--- src/rtl/seq_detect_pkg.sv ---
// Shared types and defaults for the serial pattern detector controller.
package seq_detect_pkg;

  typedef enum logic [1:0] {
    IDLE = 2'd0,
    RUN  = 2'd1,
    WAIT = 2'd2,
    DONE = 2'd3
  } state_t;

  localparam int W_MAX_DEF = 8;
  localparam int CNT_W_DEF = 8;
  localparam int IDX_W_DEF = 16;

  typedef logic [$clog2(W_MAX_DEF+1)-1:0] len_t;

  // A programmed length is usable only if it selects at least one pattern bit
  // and no more bits than the history register holds.
  function automatic logic len_is_legal(input int len, input int w_max);
    return (len >= 1) && (len <= w_max);
  endfunction

endpackage

--- src/rtl/seq_pattern_match.sv ---
// Length-masked comparison of the bit history against the programmed pattern.
module seq_pattern_match
  import seq_detect_pkg::*;
#(
  parameter int W_MAX = W_MAX_DEF
) (
  input  logic [W_MAX-1:0]           hist,
  input  logic [$clog2(W_MAX+1)-1:0] fill,
  input  logic [W_MAX-1:0]           cfg_pattern,
  input  logic [$clog2(W_MAX+1)-1:0] cfg_len,
  output logic                       match
);

  logic [W_MAX-1:0] mask;
  logic [W_MAX-1:0] diff;

  // Only the low cfg_len bits take part, and enough bits must have arrived.
  always_comb begin
    mask = '0;
    for (int i = 0; i < W_MAX; i++) begin
      mask[i] = (i < int'(cfg_len));
    end
    diff  = (hist ^ cfg_pattern) & mask;
    match = len_is_legal(int'(cfg_len), W_MAX) && (fill >= cfg_len) && (diff == '0);
  end

endmodule

--- src/rtl/seq_detect_ctrl.sv ---
// Controller around a serial pattern detector: stream intake, match events,
// match counting with a stop limit, and configuration handling.
module seq_detect_ctrl
  import seq_detect_pkg::*;
#(
  parameter int W_MAX = W_MAX_DEF,
  parameter int CNT_W = CNT_W_DEF,
  parameter int IDX_W = IDX_W_DEF
) (
  input  logic                       clk,
  input  logic                       reset_n,
  input  logic                       cfg_en,
  input  logic [W_MAX-1:0]           cfg_pattern,
  input  logic [$clog2(W_MAX+1)-1:0] cfg_len,
  input  logic                       cfg_overlap,
  input  logic [CNT_W-1:0]           cfg_limit,
  input  logic                       start,
  input  logic                       abort,
  input  logic                       in_val,
  output logic                       in_rdy,
  input  logic                       in_bit,
  output logic                       out_val,
  input  logic                       out_rdy,
  output logic [IDX_W-1:0]           out_idx,
  output logic [CNT_W-1:0]           match_cnt,
  output logic                       busy,
  output logic                       done,
  output logic                       cfg_err
);

  localparam int LEN_W = $clog2(W_MAX+1);
  localparam logic [LEN_W-1:0] W_MAX_L = LEN_W'(W_MAX);

  state_t             state;
  logic [W_MAX-1:0]   pattern_q;
  logic [LEN_W-1:0]   len_q;
  logic               overlap_q;
  logic [CNT_W-1:0]   limit_q;
  logic [W_MAX-1:0]   hist;
  logic [LEN_W-1:0]   fill;
  logic [IDX_W-1:0]   idx;

  logic [W_MAX-1:0]   hist_next;
  logic [LEN_W-1:0]   fill_next;
  logic [CNT_W-1:0]   cnt_next;
  logic               len_ok;
  logic               hit;

  // Candidate history/fill as they would look after accepting the current bit.
  always_comb begin
    hist_next = {hist[W_MAX-2:0], in_bit};
    fill_next = (fill >= W_MAX_L) ? W_MAX_L : fill + 1'b1;
    cnt_next  = (match_cnt == '1) ? match_cnt : match_cnt + 1'b1;
    len_ok    = len_is_legal(int'(len_q), W_MAX);
  end

  seq_pattern_match #(
    .W_MAX(W_MAX)
  ) u_match (
    .hist        (hist_next),
    .fill        (fill_next),
    .cfg_pattern (pattern_q),
    .cfg_len     (len_q),
    .match       (hit)
  );

  assign in_rdy = (state == RUN);
  assign busy   = (state == RUN) || (state == WAIT);
  assign done   = (state == DONE);

  // Main FSM: abort wins everywhere, otherwise per-state intake and handshake.
  always_ff @(posedge clk or negedge reset_n) begin
    if (!reset_n) begin
      state     <= IDLE;
      pattern_q <= '0;
      len_q     <= '0;
      overlap_q <= 1'b0;
      limit_q   <= '0;
      hist      <= '0;
      fill      <= '0;
      idx       <= '0;
      match_cnt <= '0;
      out_val   <= 1'b0;
      out_idx   <= '0;
      cfg_err   <= 1'b0;
    end else if (abort) begin
      state   <= IDLE;
      out_val <= 1'b0;
      hist    <= '0;
      fill    <= '0;
    end else begin
      case (state)
        IDLE: begin
          if (cfg_en) begin
            pattern_q <= cfg_pattern;
            len_q     <= cfg_len;
            overlap_q <= cfg_overlap;
            limit_q   <= cfg_limit;
          end
          if (start) begin
            if (len_ok) begin
              state     <= RUN;
              hist      <= '0;
              fill      <= '0;
              idx       <= '0;
              match_cnt <= '0;
              cfg_err   <= 1'b0;
            end else begin
              cfg_err <= 1'b1;
            end
          end
        end
        RUN: begin
          if (in_val) begin
            hist <= hist_next;
            idx  <= idx + 1'b1;
            if (hit) begin
              fill      <= overlap_q ? fill_next : '0;
              out_idx   <= idx;
              match_cnt <= cnt_next;
              out_val   <= 1'b1;
              state     <= WAIT;
            end else begin
              fill <= fill_next;
            end
          end
        end
        WAIT: begin
          if (out_rdy) begin
            out_val <= 1'b0;
            if ((limit_q != '0) && (match_cnt == limit_q)) begin
              state <= DONE;
            end else begin
              state <= RUN;
            end
          end
        end
        DONE: begin
          if (start) begin
            if (len_ok) begin
              state     <= RUN;
              hist      <= '0;
              fill      <= '0;
              idx       <= '0;
              match_cnt <= '0;
              cfg_err   <= 1'b0;
            end else begin
              cfg_err <= 1'b1;
            end
          end
        end
        default: state <= IDLE;
      endcase
    end
  end

endmodule

--- config.mk ---
export PLATFORM = ihp-sg13g2
export DESIGN_NAME = seq_detect_ctrl
export DESIGN_NICKNAME = d
export VERILOG_FILES = /design/src/rtl/seq_detect_pkg.sv /design/src/rtl/seq_pattern_match.sv /design/src/rtl/seq_detect_ctrl.sv
export SDC_FILE = /design/constraint.sdc
export NUM_CORES = 1
export LEC_CHECK = 0
export ABC_AREA = 1
export BUFFER_PORTS_ARGS = -buffer_cell sg13g2_buf_2
export CORE_ASPECT_RATIO = 0.5
export CORE_MARGIN = 30
export CORE_UTILIZATION = 52
export CTS_CLUSTER_SIZE = 8
export DETAILED_ROUTE_END_ITERATION = 16
export PLACE_DENSITY = 0.75
export SLEW_MARGIN = 0
export SYNTH_ARGS = -nofsm -noshare
export SYNTH_HDL_FRONTEND = slang
export SYNTH_SLANG_ARGS = --single-unit
--- constraint.sdc ---
create_clock -name clk -period 1.1 [get_ports clk]
set_input_delay 0 -clock clk [delete_from_list [all_inputs] [get_ports clk]]
set_output_delay 0 -clock clk [all_outputs]
set_load 0.01 [all_outputs]
==> run_results.csv, run 1 <==
group,metric,value,unit
clock_network,cts_buffers,17,
route,postRouteAntennaNets,0,
route,routed-via-count,4205,
place,gp_congestion,0.4786,
cells_and_area,fill_cells,406,
power,internal_power,8530,uW
power,p_leak,0.2614,uW
worst_setup_path,cp_data_required_time,1.27,ns
timing,slew_viol_final,0,
worst_setup_path,end_kind,"flip-flop",
place,io_buffers,57,
power,ir_drop,18.24,mV
timing,fin_ws,-0.3523,ns
route,metal2_length,11070,um
timing,period_needed,1.452,ns
global_routing,antenna_found_initial,0,
power,clkPwrFrac,28.5,%
worst_setup_path,cp_max_fo,2,
cells_and_area,final_nets,704,
worst_setup_path,crit_arrival,1.62,ns
floorplan,die_h,141.2,um
worst_setup_path,worstSetupPathType,"flip-flop to flip-flop",
route,drc,0,
timing,finalClockSkew,0.007707,ns
timing,tns,-13.82,ns
clock_network,cts_tree,"built",
route,drtIter0Drc,332,
power,switchingPower,2926,uW
route,wl_metal4,1520,um
cells_and_area,drive_gt1_share,31.73,%
cells_and_area,area_delta_synth_final,53.85,%
logic_synthesis,yosys_register_bits,76,
power,swShare,25.54,%
clock_network,cts_max_level,4,
floorplan,placeableCoreArea,12880,sq um
logic_synthesis,synthDistinctLibCells,28,
timing,finalHoldViolCount,0,
timing,max_freq,0.6886,GHz
timing,relSlewSlack,89.17,%
place,place_ws,-0.3190,ns
floorplan,taps,0,
logic_synthesis,ys_warn_count,1,
global_routing,grt_usage,6.926,%
logic_synthesis,ys_seq_area_share,54.24,%
timing,whs,0.02746,ns
logic_synthesis,netlist_instances,427,
status,violations,"max-fanout violations, negative setup slack",
global_routing,grt_max_degree,17,
route,avgRoutedWirePerCell,28.41,um
flow_run,drv_cap,0,
floorplan,initial_core_util,53.30,%
cells_and_area,final_util,81.99,%
floorplan,die_area,31420,sq um
place,dpl.hpwl,10910,um
logic_synthesis,synth_nets,456,
cells_and_area,finish.instance_area,10560,sq um
worst_setup_path,critPathLaunchType,"flip-flop",
hold_path,hp-class,"input pin to async pin",
logic_synthesis,syn-cell-area,6864,sq um
route,firstDrtPassIters,5,
route,wl_metal3,6906,um
power,combinationalPowerShare,29.3,%
timing,worstMarginPinSlew,0.2717,ns
logic_synthesis,ys.flop_type,"dfrbpq_1",
status,outcome,"finished with violations",
clock_network,ctsRootBufferMaster,"buf_8",
timing,drv_fanout,1,
global_routing,grt_pass1_wl,24900,um
cells_and_area,final_common_cell,"buf_1",
clock_network,clk_pin_slew,0.03,ns
logic_synthesis,avgSynthCellArea,16.07,sq um
route,vias_per_cell,6.121,
clock_network,cts.sinks,76,
timing,setup_viol_count_final,54,
place,place_area,8305,sq um
clock_network,clkLatencyLatePin,0.30,ns
power,sequentialPowerShare,42.2,%
power,powerDensity,1085,nW/um^2
cells_and_area,layout_common_cells,"buf_1, buf_2, dfrbpq_1",
floorplan,die_w,222.5,um
floorplan,pin_count,58,
floorplan,rows,21,
timing,period_share,132.0,%
cells_and_area,diodes,0,
timing,rsz0062_at_grt,"true",
route,routed_wl,19520,um
global_routing,grt_pass1_vias,3768,
clock_network,cts_buffer_depth,2,
global_routing,grt_overflow,0,
metrics by stage:
| step | power [uW] | std cells |
|---|---|---|
| after floorplan | 6062 | 427 |
| after global placement | 6970 | 595 |
| after detailed placement | 7019 | 595 |
| after CTS | 10820 | 674 |
| after global routing | 11830 | 687 |
| final | 11460 | 687 |
critical path, stage by stage (launching register included):
cell and delay, ns:
dfrbpq_2 0.19, nand2_2 0.06, nor2_2 0.08, nand3_1 0.15, buf_1 0.11, nor3_1 0.13, nand3_1 0.12, nor2b_1 0.11
nand3_1 0.14, nand2_2 0.06, nand3_1 0.08, nand2_1 0.08
cell type report:
type | count | area (sq um) | share of cell area [%]
Sequential cell | 76 | 3749 | 35.50
Multi-Input combinational cell | 293 | 3048 | 28.87
Timing Repair Buffer | 238 | 2615 | 24.76
Clock buffer | 27 | 821.9 | 7.784
Inverter | 49 | 304.8 | 2.887
Clock inverter | 4 | 21.77 | 0.2062
registers in the layout, summed over array words and instances, names as in the netlist, 2 cells and up:
signal / cells
limit_q: 8
out_idx: 16
hist: 7
fill: 4
state: 2
len_q: 4
idx: 16
pattern_q: 8
match_cnt: 8
path summary, 6_finish.rpt:
check                            start      endpoint  slack, ns  cells after the start
min in group clk                in_val        idx[0]       0.03                      5
setup reg to reg                idx[7]       idx[15]      -0.35                     11
max in group asynchronous      reset_n  match_cnt[5]       0.73                      3
hold / removal                 reset_n       idx[13]       0.03                      2
setup / recovery                idx[7]       idx[15]      -0.35                     11
hold reg to reg            out_idx[11]   out_idx[11]       0.29                      2
layer usage:
metal	global-route usage (%)	up-vias	share of wire [%]
Metal2	19.10	1965	57
Metal3	9.630	247	35
Metal4	0.05630	2	7.8
Metal1	-	1991	-
Metal5	0	-	0.097
cell usage after synthesis (6+ instances only):
library cell | count | area share, %
nand3_1 | 25 | 3.3
inv_1 | 44 | 3.5
a21oi_1 | 23 | 3.0
nor2_1 | 44 | 4.7
xnor2_1 | 10 | 2.1
nand2_2 | 6 | 0.95
mux2_1 | 18 | 4.8
nor3_1 | 27 | 3.6
nor2_2 | 8 | 1.3
o21ai_1 | 32 | 4.2
dfrbpq_1 | 76 | 54
nand2_1 | 70 | 7.4
nor2b_1 | 6 | 0.79
logic make-up after synthesis:
group	after synthesis	share of synthesized area (%)
buf+inv	58	5.578
mux	18	4.758
compound gates	61	8.379
xor+xnor	13	2.749
simple gates	201	24.29
flops	76	54.24
repair_timing:
action	in CTS	in global routing
setup buffers	27	24
endpoints found under the setup margin	53	76
pin swaps	24	39
gates resized for setup	62	62
hold endpoints to repair	24	0
hold buffers	24	0
power by group through the flow:
| stage | Combinational [uW] | Sequential, uW | Clock (uW) |
|---|---|---|---|
| finish | 3350 | 4840 | 3270 |
| global route | 3570 | 4870 | 3380 |
| CTS | 2750 | 4800 | 3260 |
| detailed placement | 2220 | 4800 | 0 |
| global placement | 2180 | 4790 | 0 |
| floorplan | 1300 | 4770 | 0 |
Power figures use the tool's default switching activity.
==> run 2: changes to the inputs <==
- REMOVE_ABC_BUFFERS: default -> 1
==> run 2 against run 1 <==
  * The run still ends with max-fanout violations, negative setup slack unresolved
  * Flip-flop and latch count stayed put
  * Total power fell by 5.5%
  * Setup slack better by 0.11 ns
  * Largest power group unchanged
  * Critical path type unchanged
  * Clock skew down 0.0051 ns
==> run_results.csv, run 2 (same netlist as run 1, synthesis figures left out) <==
group,metric,value,unit
status,outcome,"finished with violations",
status,violations,"max-fanout violations, negative setup slack",
power,powerDensity,1055,nW/um^2
worst_setup_path,startpoint,"fill[0]",
timing,period_needed,1.346,ns
route,postRouteAntennaNets,0,
clock_network,ctsRootBufferMaster,"buf_8",
timing,worstMarginPinSlew,0.2173,ns
route,vias_per_cell,5.507,
timing,drv_fanout,1,
timing,relSlewSlack,91.33,%
worst_setup_path,crit_arrival,1.51,ns
cells_and_area,final_nets,706,
floorplan,die_w,222.5,um
timing,period_share,122.4,%
clock_network,cts_max_level,4,
cells_and_area,layout_common_cells,"buf_1, buf_2, dfrbpq_1",
cells_and_area,final_common_cell,"buf_1",
cells_and_area,top_regs,"idx: 16 flops, out_idx: 16 flops",
floorplan,rows,21,
route,firstDrtPassIters,4,
worst_setup_path,slowest_stage,"dfrbpq_2",
global_routing,grt_max_degree,17,
route,drc,0,
route,drtIter0Drc,217,
clock_network,cts_buffers,17,
route,wl_metal4,623,um
worst_setup_path,critPathLaunchType,"flip-flop",
worst_setup_path,timing.rr.start,"fill[0]",
worst_setup_path,critical-path-max-stage-delay,0.19,ns
worst_setup_path,rrSetupSlack,-0.25,ns
global_routing,grt_usage,6.827,%
hold_path,hp-class,"input pin to flip-flop",
timing,finalHoldViolCount,0,
cells_and_area,area_delta_synth_final,49.43,%
worst_setup_path,worstSetupPathType,"flip-flop to flip-flop",
timing,finalClockSkew,0.002575,ns
timing,rsz0062_at_grt,"true",
timing,tns,-10.47,ns
power,p_leak,0.2564,uW
worst_setup_path,crit_path_end,"out_idx[14]",
worst_setup_path,end_kind,"flip-flop",
floorplan,die_area,31420,sq um
timing,fin_ws,-0.2465,ns
route,routed_wl,16020,um
cells_and_area,drive_gt1_share,28.87,%
route,routed-via-count,3739,
worst_setup_path,r2r_end,"out_idx[14]",
worst_setup_path,path_cells,"nand2_2, o21ai_1, nand2_1, nand2_1, nand2_1, o21ai_1, nand2_2, inv_4, nand2_2, buf_8, buf_8, o21ai_1",
cells_and_area,final_util,79.64,%
clock_network,clk_pin_slew,0.03,ns
floorplan,taps,0,
timing,setup_viol_count_final,54,
timing,max_freq,0.7427,GHz
cells_and_area,instances_no_fill,679,
place,dp_cells,615,
clock_network,cts.sinks,76,
floorplan,pin_count,58,
place,dpl.hpwl,10990,um
route,avgRoutedWirePerCell,23.59,um
floorplan,initial_core_util,53.30,%
floorplan,placeableCoreArea,12880,sq um
worst_setup_path,reg2reg_depth,12,
timing,slew_viol_final,0,
place,gp_congestion,0.4947,
global_routing,grt_overflow,0,
route,wl_metal3,6036,um
cells_and_area,diodes,0,
global_routing,grt_pass1_wl,24340,um
worst_setup_path,cp_data_required_time,1.26,ns
clock_network,clkLatencyLatePin,0.30,ns
place,io_buffers,57,
timing,whs,0.05702,ns
power,ir_drop,16.19,mV
clock_network,cts_tree,"built",
global_routing,antenna_found_initial,0,
flow_run,drv_cap,0,
floorplan,die_h,141.2,um
route,metal2_length,9361,um
global_routing,grt_pass1_vias,3708,
place,place_ws,-0.2898,ns
worst_setup_path,cp_max_fo,8,
clock_network,cts_buffer_depth,2,
-- run 2: timing repair --
| item | CTS | global route |
|---|---|---|
| pin swaps | 17 | 18 |
| gates resized for setup | 57 | 36 |
| hold buffers | 25 | 0 |
| gates cloned | 0 | 0 |
| setup buffers | 10 | 9 |
| setup endpoints to repair | 54 | 54 |
| hold endpoints to repair | 25 | 0 |
-- run 2: final cells by class --
| type | instances | area, sq um |
|---|---|---|
| clock buffers | 17 | 749.3 |
| clock inverters | 4 | 21.77 |
| fillers | 509 | 2622 |
| inverters | 49 | 292.1 |
| multi-input cells | 293 | 3017 |
| flip-flops and latches | 76 | 3734 |
| repair buffers | 240 | 2442 |
-- run 2: worst min-delay path by stage --
stage	start	end	cells after the start
detailed placement	cfg_len[1]	len_q[1]	3
global placement	cfg_len[0]	len_q[0]	3
global route	out_rdy	out_val	4
CTS	out_rdy	out_val	4
floorplan	reset_n	cfg_err	0
finish	out_rdy	out_val	4
-- run 2: report_power, final --
group / switching [uW] / internal (uW)
logic: 1440 / 1480
clock network: 898 / 2180
registers: 287 / 4530
total: 2630 / 8200
-- run 2: worst max-delay path, delay by kind of cell, from the launching register on --
family / cells / cell delay (ns)
flip-flops: 1 / 0.19
buffers and inverters: 3 / 0.24
AND/OR/NAND/NOR: 6 / 0.43
AO/OA/AOI/OAI: 3 / 0.35
-- run 2: routing by layer --
layer   part of all wire [%]  GRT usage [%]
Metal4                   3.9         0.2252
Metal2                    58          18.17
Metal3                    38          9.872
Metal5                     0              0
-- run 2: stage by stage --
stage / power, uW / cell area [sq um]
final: 10830 / 10260
after global routing: 11220 / 10260
after CTS: 10510 / 9954
after detailed placement: 7077 / 8439
after global placement: 7010 / 8439
after floorplan: 5950 / 6757
==> run 3: changes to the inputs <==
- RECOVER_POWER: default -> 100
==> run 3 against run 2 <==
  * Clock-buffer cell count is the same
  * Design area down 0.76%
  * The flow still finishes with violations (max-fanout violations, negative setup slack)
  * Critical endpoint unchanged
  * Sequential power about the same
  * Critical path type unchanged
==> run_results.csv, run 3 (same netlist as run 1, synthesis figures left out) <==
group,metric,value,unit
place,place_ws,-0.2898,ns
worst_setup_path,timing.rr.start,"fill[0]",
floorplan,taps,0,
power,internal_power,8178,uW
power,switchingPower,2614,uW
power,sequentialPowerShare,44.7,%
route,routed-via-count,3756,
timing,drv_fanout,1,
timing,finalClockSkew,0.003173,ns
cells_and_area,finish.instance_area,10180,sq um
worst_setup_path,end_kind,"flip-flop",
timing,period_needed,1.347,ns
global_routing,grt_pass1_vias,3708,
power,swShare,24.22,%
cells_and_area,drive_gt1_share,24.15,%
power,powerDensity,1060,nW/um^2
place,dp_cells,615,
route,wl_metal4,730,um
hold_path,hp-class,"input pin to flip-flop",
timing,tns,-10.71,ns
global_routing,grt_overflow,0,
timing,setup_viol_count_final,60,
floorplan,placeableCoreArea,12880,sq um
floorplan,initial_core_util,53.30,%
place,gp_congestion,0.4947,
global_routing,grt_max_degree,17,
power,clkPwrFrac,28.6,%
global_routing,antenna_found_initial,0,
place,dpl.hpwl,10990,um
route,firstDrtPassIters,5,
route,avgRoutedWirePerCell,23.44,um
worst_setup_path,startpoint,"fill[0]",
cells_and_area,top_regs,"idx: 16 flops, out_idx: 16 flops",
cells_and_area,final_common_cell,"buf_1",
route,postRouteAntennaNets,0,
clock_network,cts_max_level,4,
route,routed_wl,15920,um
clock_network,cts_tree,"built",
cells_and_area,diodes,0,
clock_network,clkLatencyLatePin,0.30,ns
timing,rsz0062_at_grt,"true",
status,violations,"max-fanout violations, negative setup slack",
floorplan,die_w,222.5,um
worst_setup_path,worstSetupPathType,"flip-flop to flip-flop",
clock_network,ctsRootBufferMaster,"buf_8",
place,io_buffers,57,
cells_and_area,fill_cells,530,
status,outcome,"finished with violations",
timing,fin_ws,-0.2474,ns
timing,relSlewSlack,91.33,%
clock_network,clk_pin_slew,0.03,ns
timing,max_freq,0.7422,GHz
route,metal2_length,9161,um
route,drc,0,
cells_and_area,instances_no_fill,679,
worst_setup_path,cp_data_required_time,1.26,ns
timing,whs,0.05788,ns
timing,slew_viol_final,0,
place,place_area,8439,sq um
floorplan,die_h,141.2,um
route,vias_per_cell,5.532,
cells_and_area,final_nets,706,
floorplan,pin_count,58,
route,drtIter0Drc,228,
route,wl_metal3,6025,um
power,p_leak,0.2551,uW
global_routing,grt_usage,6.827,%
worst_setup_path,critPathLaunchType,"flip-flop",
power,ir_drop,16.38,mV
clock_network,cts_buffers,17,
worst_setup_path,cp_max_fo,8,
hold_path,min_from,"out_rdy",
worst_setup_path,crit_arrival,1.51,ns
floorplan,rows,21,
global_routing,grt_pass1_wl,24340,um
clock_network,cts.sinks,76,
cells_and_area,layout_common_cells,"buf_1, dfrbpq_1, nand2_1",
worst_setup_path,rrSetupSlack,-0.25,ns
clock_network,cts_buffer_depth,2,
timing,worstMarginPinSlew,0.2175,ns
timing,period_share,122.5,%
floorplan,die_area,31420,sq um
timing,finalHoldViolCount,0,
flow_run,drv_cap,0,
cells_and_area,area_delta_synth_final,48.30,%
power,combinationalPowerShare,26.8,%
==> run 3: cell types whose count changed in the layout (fill, tap and decap cells not counted) <==
cell and change:
buf_1 +32, buf_8 -1, buf_2 -30, buf_4 -1
==> run 3: path summary, 6_finish.rpt <==
kind,to,cells past startpoint
hold reg to reg,out_idx[9],2
max in group asynchronous,idx[0],4
hold / removal,out_val,4
setup reg to reg,out_idx[14],12
min in group asynchronous,limit_q[0],2
setup / recovery,out_idx[14],12
==> run 3: final cells by class <==
class / count / area [sq um] / area share [%]
flip-flops and latches: 76 / 3734 / 36.68
clock buffers: 17 / 749.3 / 7.362
inverters: 49 / 292.1 / 2.870
multi-input cells: 293 / 3017 / 29.64
clock inverters: 4 / 21.77 / 0.2139
repair buffers: 240 / 2364 / 23.23
==> run 3: critical path: stages, from the launching register on <==
cell and delay, ns:
dfrbpq_2 0.19, nand2_2 0.07, o21ai_1 0.14, nand2_1 0.08, nand2_1 0.04, nand2_1 0.05
o21ai_1 0.13, nand2_2 0.12, inv_4 0.05, nand2_2 0.07, buf_8 0.11, buf_8 0.08
o21ai_1 0.08
==> run 3: power groups by stage <==
stage / clock [uW] / combinational [uW] / sequential [uW]
finish: 3080 / 2890 / 4820
global route: 3210 / 3120 / 4860
CTS: 3110 / 2600 / 4800
detailed placement: 0 / 2280 / 4790
global placement: 0 / 2230 / 4780
floorplan: 0 / 1190 / 4760
==> run 3: per-layer routing <==
metal	vias to the layer above	global-route usage, %
Metal1	1981	-
Metal3	137	9.872
Metal2	1636	18.17
Metal5	-	0
Metal4	2	0.2252
==> run 3: what timing repair did <==
item	4_1_cts	5_1_grt
endpoints found under the setup margin	54	54
hold buffers	25	0
gates resized for setup	57	36
pin swaps	17	18
endpoints found under the hold margin	25	0
setup buffers	10	9
==> run 3: metrics by stage <==
stage | util [%] | power (uW)
CTS | 77.29 | 10510
floorplan | - | 5950
global placement | 65.53 | 7010
detailed placement | 65.53 | 7077
global route | 79.04 | 11190
finish | 79.04 | 10790
